Note: the PDK is modified. The flow below ran on ASAP7 with modified .lib files, in which the cells' delays, pin capacitances and power were randomly rescaled. The results are therefore not those of the original ASAP7. The other PDK files (.lef, .gds, wire RC) are unchanged.

===== src/rtl/word_frame_pkg.sv =====
// word_frame_pkg: shared definitions for the WBLVDS word framer.
// Holds the FSM state encoding, the default framing constants (the receive
// side imports the same strobe bytes) and a byte-select helper.
package word_frame_pkg;

  localparam int unsigned WORD_W = 16;
  localparam int unsigned BYTE_W = 8;
  localparam int unsigned CNT_W  = 8;

  typedef enum logic [1:0] {
    IDLE  = 2'd0,
    TRAIN = 2'd1,
    RUN   = 2'd2
  } wf_state_e;

  localparam logic [BYTE_W-1:0] STROBE_PAT1_DFLT = 8'h00;
  localparam logic [BYTE_W-1:0] STROBE_PAT2_DFLT = 8'h80;
  localparam int unsigned       TRAIN_WORDS_DFLT = 16;
  localparam logic [WORD_W-1:0] TRAIN_PAT_DFLT   = 16'hA55A;
  localparam logic [WORD_W-1:0] IDLE_WORD_DFLT   = 16'h0000;
  localparam int unsigned       FIFO_DEPTH_DFLT  = 2;

  // Phase 0 carries the high byte, phase 1 the low byte.
  function automatic logic [BYTE_W-1:0] lane_byte(input logic [WORD_W-1:0] word,
                                                  input logic              phase);
    return phase ? word[BYTE_W-1:0] : word[WORD_W-1:BYTE_W];
  endfunction

endpackage


===== src/rtl/tx_word_fifo.sv =====
// tx_word_fifo: small synchronous input buffer for the word framer.
// First-word-fall-through head (dout is valid whenever !empty), registered
// occupancy count. Push while full and pop while empty are ignored; flush
// has priority over both.
// Ports: clk, reset (sync, active-high), push/din, pop/dout, flush,
//        full, empty.
module tx_word_fifo
  import word_frame_pkg::*;
#(
  parameter int unsigned DEPTH = FIFO_DEPTH_DFLT
) (
  input  logic              clk,
  input  logic              reset,
  input  logic              push,
  input  logic              pop,
  input  logic              flush,
  input  logic [WORD_W-1:0] din,
  output logic [WORD_W-1:0] dout,
  output logic              full,
  output logic              empty
);

  localparam int unsigned AW = (DEPTH > 1) ? $clog2(DEPTH) : 1;
  localparam int unsigned CW = $clog2(DEPTH) + 1;

  logic [WORD_W-1:0] mem_q [DEPTH];
  logic [WORD_W-1:0] mem_d [DEPTH];
  logic [AW-1:0]     wr_ptr_q, wr_ptr_d;
  logic [AW-1:0]     rd_ptr_q, rd_ptr_d;
  logic [CW-1:0]     count_q, count_d;
  logic              do_push, do_pop;

  assign full  = (count_q == CW'(DEPTH));
  assign empty = (count_q == '0);
  assign dout  = mem_q[rd_ptr_q];

  // Pointer/count update; depth is a power of two so pointers wrap naturally.
  always_comb begin
    mem_d    = mem_q;
    wr_ptr_d = wr_ptr_q;
    rd_ptr_d = rd_ptr_q;
    count_d  = count_q;
    do_push  = push && !full;
    do_pop   = pop && !empty;

    if (do_push) begin
      mem_d[wr_ptr_q] = din;
      wr_ptr_d        = wr_ptr_q + AW'(1);
    end
    if (do_pop) begin
      rd_ptr_d = rd_ptr_q + AW'(1);
    end
    case ({do_push, do_pop})
      2'b10:   count_d = count_q + CW'(1);
      2'b01:   count_d = count_q - CW'(1);
      default: count_d = count_q;
    endcase

    if (flush) begin
      wr_ptr_d = '0;
      rd_ptr_d = '0;
      count_d  = '0;
    end
  end

  always_ff @(posedge clk) begin
    if (reset) begin
      for (int i = 0; i < int'(DEPTH); i++) mem_q[i] <= '0;
      wr_ptr_q <= '0;
      rd_ptr_q <= '0;
      count_q  <= '0;
    end else begin
      mem_q    <= mem_d;
      wr_ptr_q <= wr_ptr_d;
      rd_ptr_q <= rd_ptr_d;
      count_q  <= count_d;
    end
  end

endmodule


===== src/rtl/word_frame_tx.sv =====
// word_frame_tx: transmit-side word framer for the WBLVDS link.
// Takes 16-bit words over valid/ready and emits each as two bytes on the
// data lane (high byte first) with the strobe lane carrying PAT1/PAT2 in
// lockstep. After enable it sends TRAIN_WORDS training words, then live
// data, inserting IDLE_WORD whenever the buffer runs dry.
// Ports:
//   ser_clk, reset     byte clock, synchronous active-high reset
//   enable             link enable, only sampled at word boundaries
//   s_data/s_valid/s_ready  sample word handshake
//   lane_data/lane_strobe   bytes to the serializer lanes
//   lane_valid         lanes carry framed traffic (TRAIN or RUN)
//   link_up            FSM is in RUN
//   underflow          one-cycle pulse per inserted idle word
module word_frame_tx
  import word_frame_pkg::*;
#(
  parameter logic [BYTE_W-1:0] STROBE_PAT1 = STROBE_PAT1_DFLT,
  parameter logic [BYTE_W-1:0] STROBE_PAT2 = STROBE_PAT2_DFLT,
  parameter int unsigned       TRAIN_WORDS = TRAIN_WORDS_DFLT,
  parameter logic [WORD_W-1:0] TRAIN_PAT   = TRAIN_PAT_DFLT,
  parameter logic [WORD_W-1:0] IDLE_WORD   = IDLE_WORD_DFLT,
  parameter int unsigned       FIFO_DEPTH  = FIFO_DEPTH_DFLT
) (
  input  logic              ser_clk,
  input  logic              reset,
  input  logic              enable,
  input  logic [WORD_W-1:0] s_data,
  input  logic              s_valid,
  output logic              s_ready,
  output logic [BYTE_W-1:0] lane_data,
  output logic [BYTE_W-1:0] lane_strobe,
  output logic              lane_valid,
  output logic              link_up,
  output logic              underflow
);

  wf_state_e         state_q, state_d;
  logic              phase_q, phase_d;
  logic [CNT_W-1:0]  train_cnt_q, train_cnt_d;
  logic [WORD_W-1:0] word_q, word_d;
  logic [BYTE_W-1:0] lane_data_q, lane_data_d;
  logic [BYTE_W-1:0] lane_strobe_q, lane_strobe_d;
  logic              lane_valid_q, lane_valid_d;
  logic              link_up_q, link_up_d;
  logic              underflow_q, underflow_d;

  logic              fifo_push, fifo_pop, fifo_flush;
  logic              fifo_full, fifo_empty;
  logic [WORD_W-1:0] fifo_dout;

  // state_q and fifo_full are both flop outputs: no path from s_valid.
  assign s_ready   = (state_q != IDLE) && !fifo_full;
  assign fifo_push = s_valid && s_ready;

  tx_word_fifo #(
    .DEPTH (FIFO_DEPTH)
  ) u_fifo (
    .clk   (ser_clk),
    .reset (reset),
    .push  (fifo_push),
    .pop   (fifo_pop),
    .flush (fifo_flush),
    .din   (s_data),
    .dout  (fifo_dout),
    .full  (fifo_full),
    .empty (fifo_empty)
  );

  // Next-state, word load and output decode. Outputs are registered from the
  // next-state values so they line up with the word/phase they describe.
  always_comb begin
    phase_d     = ~phase_q;
    state_d     = state_q;
    train_cnt_d = train_cnt_q;
    word_d      = word_q;
    fifo_pop    = 1'b0;
    underflow_d = 1'b0;

    // phase_q==1 marks the word-boundary edge.
    if (phase_q) begin
      case (state_q)
        IDLE:    if (enable) state_d = TRAIN;
        TRAIN: begin
          if (!enable) begin
            state_d = IDLE;
          end else if (train_cnt_q == CNT_W'(TRAIN_WORDS - 1)) begin
            state_d = RUN;
          end
        end
        RUN:     if (!enable) state_d = IDLE;
        default: state_d = IDLE;
      endcase

      case (state_d)
        TRAIN: begin
          word_d      = TRAIN_PAT;
          train_cnt_d = (state_q == TRAIN) ? train_cnt_q + CNT_W'(1) : '0;
        end
        RUN: begin
          if (!fifo_empty) begin
            fifo_pop = 1'b1;
            word_d   = fifo_dout;
          end else begin
            word_d      = IDLE_WORD;
            underflow_d = 1'b1;
          end
        end
        default: begin
        end
      endcase
    end

    // Holding the buffer flushed while idle also empties it on entry to IDLE.
    fifo_flush    = (state_d == IDLE);
    lane_valid_d  = (state_d != IDLE);
    link_up_d     = (state_d == RUN);
    lane_data_d   = lane_valid_d ? lane_byte(word_d, phase_d) : '0;
    lane_strobe_d = lane_valid_d ? (phase_d ? STROBE_PAT2 : STROBE_PAT1) : '0;
  end

  always_ff @(posedge ser_clk) begin
    if (reset) begin
      state_q       <= IDLE;
      phase_q       <= 1'b0;
      train_cnt_q   <= '0;
      word_q        <= '0;
      lane_data_q   <= '0;
      lane_strobe_q <= '0;
      lane_valid_q  <= 1'b0;
      link_up_q     <= 1'b0;
      underflow_q   <= 1'b0;
    end else begin
      state_q       <= state_d;
      phase_q       <= phase_d;
      train_cnt_q   <= train_cnt_d;
      word_q        <= word_d;
      lane_data_q   <= lane_data_d;
      lane_strobe_q <= lane_strobe_d;
      lane_valid_q  <= lane_valid_d;
      link_up_q     <= link_up_d;
      underflow_q   <= underflow_d;
    end
  end

  assign lane_data   = lane_data_q;
  assign lane_strobe = lane_strobe_q;
  assign lane_valid  = lane_valid_q;
  assign link_up     = link_up_q;
  assign underflow   = underflow_q;

endmodule


===== config.mk =====
export PLATFORM = asap7
export DESIGN_NAME = word_frame_tx
export DESIGN_NICKNAME = d
export VERILOG_FILES = /design/src/rtl/word_frame_pkg.sv /design/src/rtl/tx_word_fifo.sv /design/src/rtl/word_frame_tx.sv
export SDC_FILE = /design/constraint.sdc
export NUM_CORES = 1
export LEC_CHECK = 0
export ABC_AREA = 1
export BC_NLDM_LIB_FILES = /design/modified/asap7sc7p5t_AO_RVT_FF_nldm_211120.lib /design/modified/asap7sc7p5t_INVBUF_RVT_FF_nldm_220122.lib /design/modified/asap7sc7p5t_OA_RVT_FF_nldm_211120.lib /design/modified/asap7sc7p5t_SIMPLE_RVT_FF_nldm_211120.lib /design/modified/asap7sc7p5t_SEQ_RVT_FF_nldm_220123.lib
export BUFFER_PORTS_ARGS = -buffer_cell BUFx3_ASAP7_75t_R
export CAP_MARGIN = 10
export CELL_PAD_IN_SITES_DETAIL_PLACEMENT = 0
export CELL_PAD_IN_SITES_GLOBAL_PLACEMENT = 1
export CORE_MARGIN = 1
export CORE_UTILIZATION = 32
export CORNER = BC
export DETAILED_ROUTE_END_ITERATION = 10
export PLACE_DENSITY = 0.6
export SYNTH_ARGS = -nofsm -noshare
export SYNTH_HDL_FRONTEND = slang
export SYNTH_SLANG_ARGS = --single-unit

===== constraint.sdc =====
# times in ps, capacitances in fF
create_clock -name ser_clk -period 172 [get_ports ser_clk]
set_input_delay 43 -clock ser_clk [delete_from_list [all_inputs] [get_ports ser_clk]]
set_output_delay 43 -clock ser_clk [all_outputs]
set_load 10 [all_outputs]

===== asap7_excerpts/config.mk =====
# From asap7/config.mk (excerpt)
# A value set with ?= is a default, which the design's own settings replace.
export DONT_USE_CELLS          = *x1p*_ASAP7* *xp*_ASAP7*
export DONT_USE_CELLS          += SDF* ICG*
export PLACE_DENSITY ?= 0.60
export MIN_ROUTING_LAYER       ?= M2
export MIN_CLK_ROUTING_LAYER   ?= M4
export MAX_ROUTING_LAYER       ?= M7

===== asap7_excerpts/tech.lef =====
# From asap7/lef/asap7_tech_1x_201209.lef (excerpt)
LAYER M1
  TYPE ROUTING ;
  DIRECTION VERTICAL ;
  PITCH 0.036 ;
  WIDTH 0.018 ;
END M1
LAYER M2
  TYPE ROUTING ;
  DIRECTION HORIZONTAL ;
  WIDTH 0.018 ;
  PITCH 0.045 0.036 ;
END M2
LAYER M3
  TYPE ROUTING ;
  DIRECTION VERTICAL ;
  PITCH 0.036 ;
  WIDTH 0.018 ;
END M3
LAYER M4
  TYPE ROUTING ;
  DIRECTION HORIZONTAL ;
  PITCH 0.048 ;
  WIDTH 0.024 ;
END M4
LAYER M5
  TYPE ROUTING ;
  DIRECTION VERTICAL ;
  PITCH 0.048 ;
  WIDTH 0.024 ;
END M5
LAYER M6
  TYPE ROUTING ;
  DIRECTION HORIZONTAL ;
  PITCH 0.064 ;
  WIDTH 0.032 ;
END M6
LAYER M7
  TYPE ROUTING ;
  DIRECTION VERTICAL ;
  PITCH 0.064 ;
  WIDTH 0.032 ;
  TYPE ROUTING ;
  DIRECTION VERTICAL ;
END M7
# From asap7/lef/asap7sc7p5t_28_R_1x_220121a.lef (excerpt)
SITE asap7sc7p5t
  CLASS CORE ;
  SIZE 0.054 BY 0.270 ;
END asap7sc7p5t

===== asap7_excerpts/setRC.tcl =====
# From asap7/setRC.tcl (excerpt)
# Resistance in kohm and capacitance in fF, per um of wire. Final timing uses extracted values instead.
set_layer_rc -layer M2 -resistance 4.62311E-02 -capacitance 1.84542E-01
set_layer_rc -layer M3 -resistance 3.63251E-02 -capacitance 1.53955E-01
set_layer_rc -layer M4 -resistance 2.03083E-02 -capacitance 1.89434E-01
set_layer_rc -layer M5 -resistance 1.93005E-02 -capacitance 1.71593E-01
set_layer_rc -layer M6 -resistance 1.18619E-02 -capacitance 1.76146E-01
set_layer_rc -layer M7 -resistance 1.25311E-02 -capacitance 1.47030E-01
set_wire_rc -signal -resistance 3.23151E-02 -capacitance 1.73323E-01
set_wire_rc -clock -resistance 5.13971E-02 -capacitance 1.44549E-01

===== asap7_excerpts/modified/cells.lib =====
/* modified .lib (not the original values) */
/* An excerpt, not the whole library; the values are the modified ones that the flow read. It holds,
   for a selection of cell families, the type with the most total area after synthesis. Some cells
   of the worst setup path after synthesis are included. Some of that path's arcs have their delay
   table, with only the index points near the path's slews and loads. Where several tables fit an
   arc's edges, the slowest sets its delay; tables that set no delay on this path are left out. The
   other tables are samples, cut to their first index points. Units and nominal conditions, the same
   in each file, are given once. Everything else is left out. */
/* /design/modified/asap7sc7p5t_AO_RVT_FF_nldm_211120.lib (modified) */
library (asap7sc7p5t_AO_RVT_FF_nldm_211120) {
  delay_model : table_lookup;
  capacitive_load_unit (1,ff);
  leakage_power_unit : "1pW";
  time_unit : "1ps";
  voltage_unit : "1V";
  input_threshold_pct_fall : 50;
  input_threshold_pct_rise : 50;
  nom_voltage : 0.77;
  output_threshold_pct_fall : 50;
  output_threshold_pct_rise : 50;
  slew_lower_threshold_pct_fall : 10;
  slew_lower_threshold_pct_rise : 10;
  slew_upper_threshold_pct_fall : 90;
  slew_upper_threshold_pct_rise : 90;
  lu_table_template (delay_template_7x7_x1) {
    variable_1 : input_net_transition;
    variable_2 : total_output_net_capacitance;
  }
  cell (AO21x2_ASAP7_75t_R) {
    area : 0.10206;
    pin (Y) {
      direction : output;
      function : "(A1 * A2) + (B)";
      max_capacitance : 92.16;
      timing () {
        related_pin : "B";
        timing_sense : positive_unate;
        timing_type : combinational;
        when : "(!A1 * A2)";
        cell_fall (delay_template_7x7_x1) {
          index_1 ("10, 20, 40");
          index_2 ("2.88, 5.76, 11.52");
          values ( \
            "16.1302, 19.1833, 24.5442", \
            "17.7821, 20.8284, 26.1497", \
            "20.6516, 23.7331, 29.1414" \
          );
        }
      }
    }
    pin (A1) {
      direction : input;
      capacitance : 0.8489;
    }
    pin (A2) {
      direction : input;
      capacitance : 0.870714;
    }
    pin (B) {
      direction : input;
      capacitance : 0.871061;
    }
  }
  cell (AOI21x1_ASAP7_75t_R) {
    area : 0.11664;
    leakage_power () {
      value : 80.7926;
    }
    pin (Y) {
      direction : output;
      function : "(!A1 * !B) + (!A2 * !B)";
      max_capacitance : 23.04;
    }
    pin (A1) {
      direction : input;
      capacitance : 1.69851;
    }
    pin (A2) {
      direction : input;
      capacitance : 1.49298;
    }
    pin (B) {
      direction : input;
      capacitance : 1.70102;
    }
  }
}
/* /design/modified/asap7sc7p5t_INVBUF_RVT_FF_nldm_220122.lib (modified) */
library (asap7sc7p5t_INVBUF_RVT_FF_nldm_211120) {
  lu_table_template (delay_template_7x7_x1) {
    variable_1 : input_net_transition;
    variable_2 : total_output_net_capacitance;
  }
  cell (BUFx2_ASAP7_75t_R) {
    area : 0.0729;
    leakage_power () {
      value : 114.812;
    }
    pin (Y) {
      direction : output;
      function : "A";
      max_capacitance : 92.16;
    }
    pin (A) {
      direction : input;
      capacitance : 0.55396;
    }
  }
  cell (BUFx6f_ASAP7_75t_R) {
    area : 0.1458;
    pin (Y) {
      direction : output;
      function : "A";
      max_capacitance : 184.32;
      timing () {
        related_pin : "A";
        timing_sense : positive_unate;
        timing_type : combinational;
        cell_rise (delay_template_7x7_x1) {
          index_1 ("5, 10");
          index_2 ("2.88, 5.76, 11.52");
          values ( \
            "6.70776, 7.72698, 9.48948", \
            "7.65312, 8.66718, 10.4144" \
          );
        }
      }
    }
    pin (A) {
      direction : input;
      capacitance : 1.27983;
    }
  }
  cell (INVx1_ASAP7_75t_R) {
    area : 0.04374;
    leakage_power () {
      value : 44.6842;
    }
    pin (Y) {
      direction : output;
      function : "!A";
      max_capacitance : 46.08;
    }
    pin (A) {
      direction : input;
      capacitance : 0.943528;
    }
  }
  cell (INVx4_ASAP7_75t_R) {
    area : 0.08748;
    pin (Y) {
      direction : output;
      function : "!A";
      max_capacitance : 184.32;
      timing () {
        related_pin : "A";
        timing_sense : negative_unate;
        timing_type : combinational;
        cell_rise (delay_template_7x7_x1) {
          index_1 ("10, 20");
          index_2 ("5.76, 11.52");
          values ( \
            "6.32328, 9.18522", \
            "8.29222, 11.662" \
          );
        }
      }
    }
    pin (A) {
      direction : input;
      capacitance : 3.57875;
    }
  }
}
/* /design/modified/asap7sc7p5t_OA_RVT_FF_nldm_211120.lib (modified) */
library (asap7sc7p5t_OA_RVT_FF_nldm_211120) {
  lu_table_template (delay_template_7x7_x1) {
    variable_1 : input_net_transition;
    variable_2 : total_output_net_capacitance;
  }
  power_lut_template (power_template_7x7_x1) {
    variable_1 : input_transition_time;
    variable_2 : total_output_net_capacitance;
  }
  cell (OA211x2_ASAP7_75t_R) {
    area : 0.11664;
    leakage_power () {
      value : 90.0934;
    }
    pin (Y) {
      direction : output;
      function : "(A1 * B * C) + (A2 * B * C)";
      max_capacitance : 92.16;
      timing () {
        related_pin : "A1";
        timing_sense : positive_unate;
        timing_type : combinational;
        cell_rise (delay_template_7x7_x1) {
          index_1 ("5, 10");
          index_2 ("1.44, 2.88");
          values ( \
            "12.5834, 14.4583", \
            "13.5062, 15.3189" \
          );
        }
      }
      internal_power () {
        related_pin : "C";
        when : "(!A1 * A2 * B)";
        rise_power (power_template_7x7_x1) {
          index_1 ("5, 10, 20");
          index_2 ("1.44, 2.88");
          values ( \
            "0.171728, 0.176218", \
            "0.170136, 0.174473", \
            "0.168159, 0.171824" \
          );
        }
      }
    }
    pin (A1) {
      direction : input;
      capacitance : 0.606106;
    }
    pin (A2) {
      direction : input;
      capacitance : 0.638869;
    }
    pin (B) {
      direction : input;
      capacitance : 0.489459;
    }
    pin (C) {
      direction : input;
      capacitance : 0.500932;
    }
  }
}
/* /design/modified/asap7sc7p5t_SIMPLE_RVT_FF_nldm_211120.lib (modified) */
library (asap7sc7p5t_SIMPLE_RVT_FF_nldm_250407) {
  lu_table_template (delay_template_7x7) {
    variable_1 : input_net_transition;
    variable_2 : total_output_net_capacitance;
  }
  power_lut_template (power_template_7x7) {
    variable_1 : input_transition_time;
    variable_2 : total_output_net_capacitance;
  }
  cell (AND2x2_ASAP7_75t_R) {
    area : 0.08748;
    cell_leakage_power : 112.409;
    leakage_power () {
      value : 112.409;
    }
    pin (Y) {
      direction : output;
      function : "(A * B)";
      max_capacitance : 92.16;
      timing () {
        related_pin : "A";
        timing_sense : positive_unate;
        timing_type : combinational;
        cell_rise (delay_template_7x7) {
          index_1 ("5, 10");
          index_2 ("1.44, 2.88");
          values ( \
            "9.08908, 10.6454", \
            "9.69575, 11.2506" \
          );
        }
      }
    }
    pin (A) {
      direction : input;
      capacitance : 0.582493;
    }
    pin (B) {
      direction : input;
      capacitance : 0.594321;
    }
  }
  cell (NAND2x1_ASAP7_75t_R) {
    area : 0.08748;
    cell_leakage_power : 93.4692;
    leakage_power () {
      value : 93.4692;
    }
    pin (Y) {
      direction : output;
      function : "(!A) + (!B)";
      max_capacitance : 46.08;
      internal_power () {
        related_pin : "B";
        rise_power (power_template_7x7) {
          index_1 ("5, 10, 20");
          index_2 ("0.72, 1.44, 2.88");
          values ( \
            "0.199424, 0.218035, 0.235063", \
            "0.181886, 0.198033, 0.216814", \
            "0.175686, 0.185346, 0.198305" \
          );
        }
      }
    }
    pin (A) {
      direction : input;
      capacitance : 1.10056;
    }
    pin (B) {
      direction : input;
      capacitance : 1.10216;
    }
  }
  cell (NAND2x2_ASAP7_75t_R) {
    area : 0.1458;
    pin (Y) {
      direction : output;
      function : "(!A) + (!B)";
      max_capacitance : 92.16;
      timing () {
        related_pin : "A";
        timing_sense : negative_unate;
        timing_type : combinational;
        cell_fall (delay_template_7x7) {
          index_1 ("5, 10");
          index_2 ("2.88, 5.76");
          values ( \
            "5.72562, 8.08904", \
            "6.52577, 8.92816" \
          );
        }
      }
    }
    pin (A) {
      direction : input;
      capacitance : 2.14107;
    }
    pin (B) {
      direction : input;
      capacitance : 2.2662;
    }
  }
  cell (NOR2x1_ASAP7_75t_R) {
    area : 0.08748;
    cell_leakage_power : 62.8459;
    leakage_power () {
      value : 62.8459;
    }
    pin (Y) {
      direction : output;
      function : "(!A * !B)";
      max_capacitance : 46.08;
      timing () {
        related_pin : "A";
        timing_sense : negative_unate;
        timing_type : combinational;
        cell_rise (delay_template_7x7) {
          index_1 ("5, 10, 20");
          index_2 ("0.72, 1.44");
          values ( \
            "5.01103, 6.40619", \
            "5.91112, 7.35081", \
            "7.07073, 8.78723" \
          );
        }
      }
    }
    pin (A) {
      direction : input;
      capacitance : 1.52522;
    }
    pin (B) {
      direction : input;
      capacitance : 1.54587;
    }
  }
  cell (OR2x4_ASAP7_75t_R) {
    area : 0.11664;
    cell_leakage_power : 167.744;
    leakage_power () {
      value : 167.744;
    }
    pin (Y) {
      direction : output;
      function : "(A) + (B)";
      max_capacitance : 184.32;
      timing () {
        related_pin : "A";
        timing_sense : positive_unate;
        timing_type : combinational;
        cell_rise (delay_template_7x7) {
          index_1 ("5, 10");
          index_2 ("2.88, 5.76, 11.52");
          values ( \
            "15.2114, 17.3355, 20.9224", \
            "16.4621, 18.5882, 22.1702" \
          );
        }
      }
    }
    pin (A) {
      direction : input;
      capacitance : 0.767841;
    }
    pin (B) {
      direction : input;
      capacitance : 0.766377;
    }
  }
  cell (TIELOx1_ASAP7_75t_R) {
    area : 0.04374;
    cell_leakage_power : 1.09006;
    leakage_power () {
      value : 1.09006;
    }
    pin (L) {
      direction : output;
      function : "0";
    }
  }
  cell (XOR2x1_ASAP7_75t_R) {
    area : 0.17496;
    pin (Y) {
      direction : output;
      function : "(A * !B) + (!A * B)";
      max_capacitance : 46.08;
      timing () {
        related_pin : "A";
        timing_sense : positive_unate;
        timing_type : combinational;
        when : "!B";
        cell_rise (delay_template_7x7) {
          index_1 ("5, 10");
          index_2 ("0.72, 1.44, 2.88");
          values ( \
            "11.9219, 13.8585, 17.5009", \
            "13.3268, 15.2494, 18.8778" \
          );
        }
      }
    }
    pin (A) {
      direction : input;
      capacitance : 2.04054;
    }
    pin (B) {
      direction : input;
      capacitance : 2.0363;
    }
  }
  cell (XOR2x2_ASAP7_75t_R) {
    area : 0.16038;
    cell_leakage_power : 206.613;
    leakage_power () {
      value : 206.613;
    }
    pin (Y) {
      direction : output;
      function : "(A * !B) + (!A * B)";
      max_capacitance : 92.16;
    }
    pin (A) {
      direction : input;
      capacitance : 1.19499;
    }
    pin (B) {
      direction : input;
      capacitance : 1.29809;
    }
  }
}
/* /design/modified/asap7sc7p5t_SEQ_RVT_FF_nldm_220123.lib (modified) */
library (asap7sc7p5t_SEQ_RVT_FF_nldm_220123) {
  lu_table_template (delay_template_7x7) {
    variable_1 : input_net_transition;
    variable_2 : total_output_net_capacitance;
  }
  power_lut_template (passive_power_template_7x1) {
    variable_1 : input_transition_time;
  }
  cell (DFFHQNx1_ASAP7_75t_R) {
    area : 0.2916;
    leakage_power () {
      value : 103.982;
    }
    pin (QN) {
      direction : output;
      function : "IQN";
      max_capacitance : 46.08;
      timing () {
        related_pin : "CLK";
        timing_sense : non_unate;
        timing_type : rising_edge;
        cell_rise (delay_template_7x7) {
          index_1 ("5, 10");
          index_2 ("0.72, 1.44");
          values ( \
            "20.2529, 22.2517", \
            "21.1967, 23.1716" \
          );
        }
      }
    }
    pin (CLK) {
      direction : input;
      capacitance : 0.53767;
      internal_power () {
        when : "(!D * !QN)";
        fall_power (passive_power_template_7x1) {
          index_1 ("5, 10, 20");
          values ( \
            "0.372268, 0.369263, 0.366589" \
          );
        }
      }
    }
    pin (D) {
      direction : input;
      capacitance : 0.639991;
    }
    ff (IQN,IQNN) {
      clocked_on : "CLK";
      next_state : "!D";
    }
  }
}

(results with the modified .lib)
# Use of the excerpt's cells after synthesis
[synth_cell_usage] cell_type="DFFHQNx1" count=75 area_um2=21.870
[synth_cell_usage] cell_type="NAND2x1" count=53 area_um2=4.636
[synth_cell_usage] cell_type="OA211x2" count=32 area_um2=3.732
[synth_cell_usage] cell_type="INVx1" count=53 area_um2=2.318
[synth_cell_usage] cell_type="AND2x2" count=20 area_um2=1.750
[synth_cell_usage] cell_type="AOI21x1" count=13 area_um2=1.516
[synth_cell_usage] cell_type="BUFx2" count=18 area_um2=1.312
[synth_cell_usage] cell_type="NOR2x1" count=11 area_um2=0.962
[synth_cell_usage] cell_type="OR2x4" count=7 area_um2=0.816
[synth_cell_usage] cell_type="NAND2x2" count=4 area_um2=0.583
[synth_cell_usage] cell_type="BUFx6f" count=3 area_um2=0.437
[synth_cell_usage] cell_type="XOR2x2" count=2 area_um2=0.321
[synth_cell_usage] cell_type="INVx4" count=3 area_um2=0.262
[synth_cell_usage] cell_type="XOR2x1" count=1 area_um2=0.175
[synth_cell_usage] cell_type="AO21x2" count=1 area_um2=0.102
[synth_cell_usage] cell_type="TIELOx1" count=1 area_um2=0.044
[synth_cell_usage] cell_type="other types (19)" count=102 area_um2=11.795
[synth_cell_usage] cell_type="all cells" count=399 area_um2=52.634

# Cell delays on the worst setup path before layout
# OpenSTA, ideal clock, no wires.
[synth_path_start] path_type="input-to-reg" port_arrival_ps=43.0
[synth_arcs] cell_type="NAND2x2" arc="A to Y" edge_in_out="rise to fall" input_slew_ps=0.0 fanout=3 load_fF=5.19 cell_delay_ps=6.8 out_arrival_ps=49.8
[synth_arcs] cell_type="AO21x2" arc="B to Y" edge_in_out="fall to fall" input_slew_ps=11.7 fanout=6 load_fF=7.63 cell_delay_ps=21.2 out_arrival_ps=71.0
[synth_arcs] cell_type="INVx4" arc="A to Y" edge_in_out="fall to rise" input_slew_ps=17.0 fanout=7 load_fF=6.52 cell_delay_ps=8.1 out_arrival_ps=79.1
[synth_arcs] cell_type="AND3x2" arc="B to Y" edge_in_out="rise to rise" input_slew_ps=10.2 fanout=2 load_fF=2.22 cell_delay_ps=14.3 out_arrival_ps=93.4
[synth_arcs] cell_type="BUFx6f" arc="A to Y" edge_in_out="rise to rise" input_slew_ps=8.2 fanout=10 load_fF=10.58 cell_delay_ps=9.8 out_arrival_ps=103.2
[synth_arcs] cell_type="XOR2x1" arc="A to Y" edge_in_out="rise to rise" input_slew_ps=8.4 fanout=1 load_fF=0.58 cell_delay_ps=12.5 out_arrival_ps=115.7
[synth_arcs] cell_type="AND2x2" arc="A to Y" edge_in_out="rise to rise" input_slew_ps=9.4 fanout=1 load_fF=0.64 cell_delay_ps=8.8 out_arrival_ps=124.5
[synth_capture] arrival_ps=124.5 t_required_ps=163.2 path_slack_ps=38.7

(results with the modified .lib)
==> out/metrics.yaml <==
outcome:
  status: "finished clean"
clock_network:
  htreeDepth: 3
  cts_buffer_depth: 2
  clk_latency_ps: 28
  clk_pin_slew_worst_paths_ps: 12
  cts_tree: "done"
  cts_setup_buffers: 0
  hold_buffers: 0
  numCtsBuffers: 9
  cts_sinks: 75
  root_buffer: "BUFx4"
  ctsResizeCount: 0
yosys:
  synth_comb_area_leader: "simple AND/OR/NAND/NOR gates"
  synth_cell_types: 35
  synth_compound_area_share_pct: 22.2
  yosys.area_share.simple_pct: 23.7
  ys_ff_latch: 75
  synthAdderAreaFrac_pct: 0
  avgSynthCellArea_um2: 0.132
  syn_inst: 399
  yosysWarnings: 1
  seq_area_frac_synth_pct: 41.6
  synthesis.area_um2: 52.6
  synthXorXnorAreaFrac_pct: 0.942
finish:
  area_growth_pct: 9.94
  layout.nets: 448
  utilization_pct: 35.6
  num_antenna_cells: 0
  fin_cells: 527
  drive_above_1_share_pct: 36.3
timing:
  setup_tns_ps: 0
  hold-worst-slack_ps: 27.0
  finClkSkew_ps: 1.78
  tightest_slew_ps: 58.2
  fin_crit_sh_pct: 93.1
  drv_slew: 0
  maxSlewHeadroom_pct: 81.8
  timing.final.crit_period_ps: 160
  max_clock_freq_mhz: 6240
  setup_viol: 0
  finalHoldViolCount: 0
  rsz0062_at_grt: "no"
power_and_ir_drop:
  p_leak_uw: 0.0374
  vdd_drop_max_mv: 3.14
  power.density_mw_per_mm2: 14300
routing:
  wl_m3_um: 402
  viasPerCell: 5.95
  vias: 3138
  wl_m4_um: 52
  routed_wl_um: 902
  drt-m2-wl_um: 420
  ant_nets: 0
  drt_iter0_drc: 46
  first_pass_iters: 3
  wl_per_cell_um: 1.71
  drc_errors: 0
global_route:
  grt-ovfl-total: 0
  grt.total_usage_pct: 5.35
  grt_pass1_wl_mm: 1.51
  grt_max_degree: 42
  grt_pass1_vias: 3067
floorplanning:
  io_pins: 40
  dieArea_um2: 220
  fp.dieW_um: 14.8
  core_area_um2: 162
  die_h_um: 14.8
  rows: 47
  start_util_pct: 32.4
hold_path:
  holdPathStages: 2
  hp-class: "input port to flip-flop"
critical_path:
  required_ps: 196
  start_kind: "flip-flop"
  rr_worst_depth: 9
  critPathKind: "flip-flop to flip-flop"
  worstSetupEndpointType: "flip-flop"
  arrival_ps: 184
  worstPathMaxFanout: 14
placed_design:
  dpl.cell_count: 511
  dpl.hpwl_um: 650
  gp_congestion: 0.522
  portBuffers: 32
flow_run:
  maxCapViolCount: 0
final cells by class:
cell class	count	area [um^2]
tap	94	2.74
timing repair buffer	41	3.88
clock inverter	6	0.408
multi-input combinational	232	24.7
clock buffer	10	0.991
tie	7	0.306
sequential	75	21.9
fill	817	105
inverter	62	3.02
cell families (layout without fill, tap and decap cells):
group	after synthesis	after routing
AOI/OAI and AO/OA	99	99
buffers and inverters	91	119
DFF	75	75
other	1	7
and+or+nand+nor	130	130
xor gates and xnor gates	3	3
layer usage:
metal	global-route usage [%]	share of wire (%)	up-vias
M6	0	0	0
M5	1.91	2.9	0
M1	-	-	1327
M3	9.43	45	100
M2	12.9	47	1679
M7	0	0	-
M4	2.12	5.8	32
flip-flops by register name (all words and copies together) (netlist names):
name             count
underflow            1
u_fifo.mem_q        32
phase_q              1
lane_valid           1
u_fifo.wr_ptr_q      1
lane_strobe          1
state_q              2
lane_data            8
word_q              16
link_up              1
u_fifo.count_q       2
u_fifo.rd_ptr_q      1
train_cnt_q          8
metrics by stage:
stage | instance area (um^2) | power [uW] | worst slack [ps]
6_report | 57.9 | 825 | 11.8
5_1_grt | 57.9 | 864 | 7.37
4_1_cts | 57.9 | 836 | 13.4
3_5_place_dp | 56.5 | 492 | 15.1
3_3_place_gp | 56.5 | 492 | 15.7
2_1_floorplan | 52.9 | 479 | 38.7
critical path, cell delays in order, from the launching register on:
cell      delay, ps
DFFHQNx1         34
INVx8            12
NAND2x2          11
AO21x2           21
INVx4            10
AND3x2           24
INVx1            12
NAND2x1           9
INVx1             4
OA21x2           10
path summary, 6_finish.rpt:
path	startpoint	to	slack, ps
setup / recovery	phase_q$_SDFF_PP0_	u_fifo.count_q[0]$_SDFFE_PP0P_	12
hold / removal	reset	word_q[8]$_SDFF_PP0_	27
setup reg to reg	phase_q$_SDFF_PP0_	u_fifo.count_q[0]$_SDFFE_PP0P_	12
hold reg to reg	word_q[2]$_SDFF_PP0_	lane_data[2]$_SDFF_PP0_	29
where the power goes:
group	switching (uW)	internal [uW]	leakage, uW	total (uW)
clock network	258	86.0	0.00132	344
logic	87.0	34.8	0.0276	122
registers	12.5	347	0.00850	359
total	357	467	0.0374	825
cell usage in the layout, fill, tap and decap left out:
cell,count
DFFHQNx1,75
INVx1,53
NAND2x1,53
BUFx3,36
OA211x2,32
OAI21x1,22
AND2x2,20
AND3x1,17
AO21x1,14
AOI21x1,13
NOR2x1,11
BUFx4,9
INVx2,8
OR2x4,7
TIELOx1,7
AND2x4,6
OR2x2,6
BUFx6f,5
OA21x2,4
NAND2x2,4
INVx4,4
OAI22x1,4
AO221x2,4
AOI211x1,4
NOR2x2,2
NAND3x1,2
AND3x2,2
XOR2x2,2
INVx3,2
INVx8,1
AO21x2,1
AO31x2,1
XOR2x1,1
BUFx2,1
synth_stat cells:
cell,instances,share of area [%]
AND2x2,20,3.3
AND2x4,6,1.7
AND3x1,17,2.8
AND3x2,2,0.39
AO21x1,14,2.3
AO21x2,1,0.19
AO221x2,4,1.2
AO31x2,1,0.44
AOI211x1,4,1.3
AOI21x1,13,2.9
BUFx12f,2,1.0
BUFx16f,1,0.61
BUFx2,18,2.5
BUFx3,4,0.66
BUFx4,1,0.19
BUFx6f,3,0.83
DFFHQNx1,75,42
INVx1,53,4.4
INVx2,5,0.55
INVx4,3,0.50
INVx8,1,0.28
NAND2x1,53,8.8
NAND2x2,4,1.1
NAND3x1,2,0.61
NOR2x1,11,1.8
NOR2x2,2,0.55
OA211x2,32,7.1
OA21x2,4,0.78
OAI21x1,22,4.9
OAI22x1,4,1.1
OR2x2,6,1.0
OR2x4,7,1.6
TIELOx1,1,0.083
XOR2x1,1,0.33
XOR2x2,2,0.61
(Power assumes the default switching activity.)
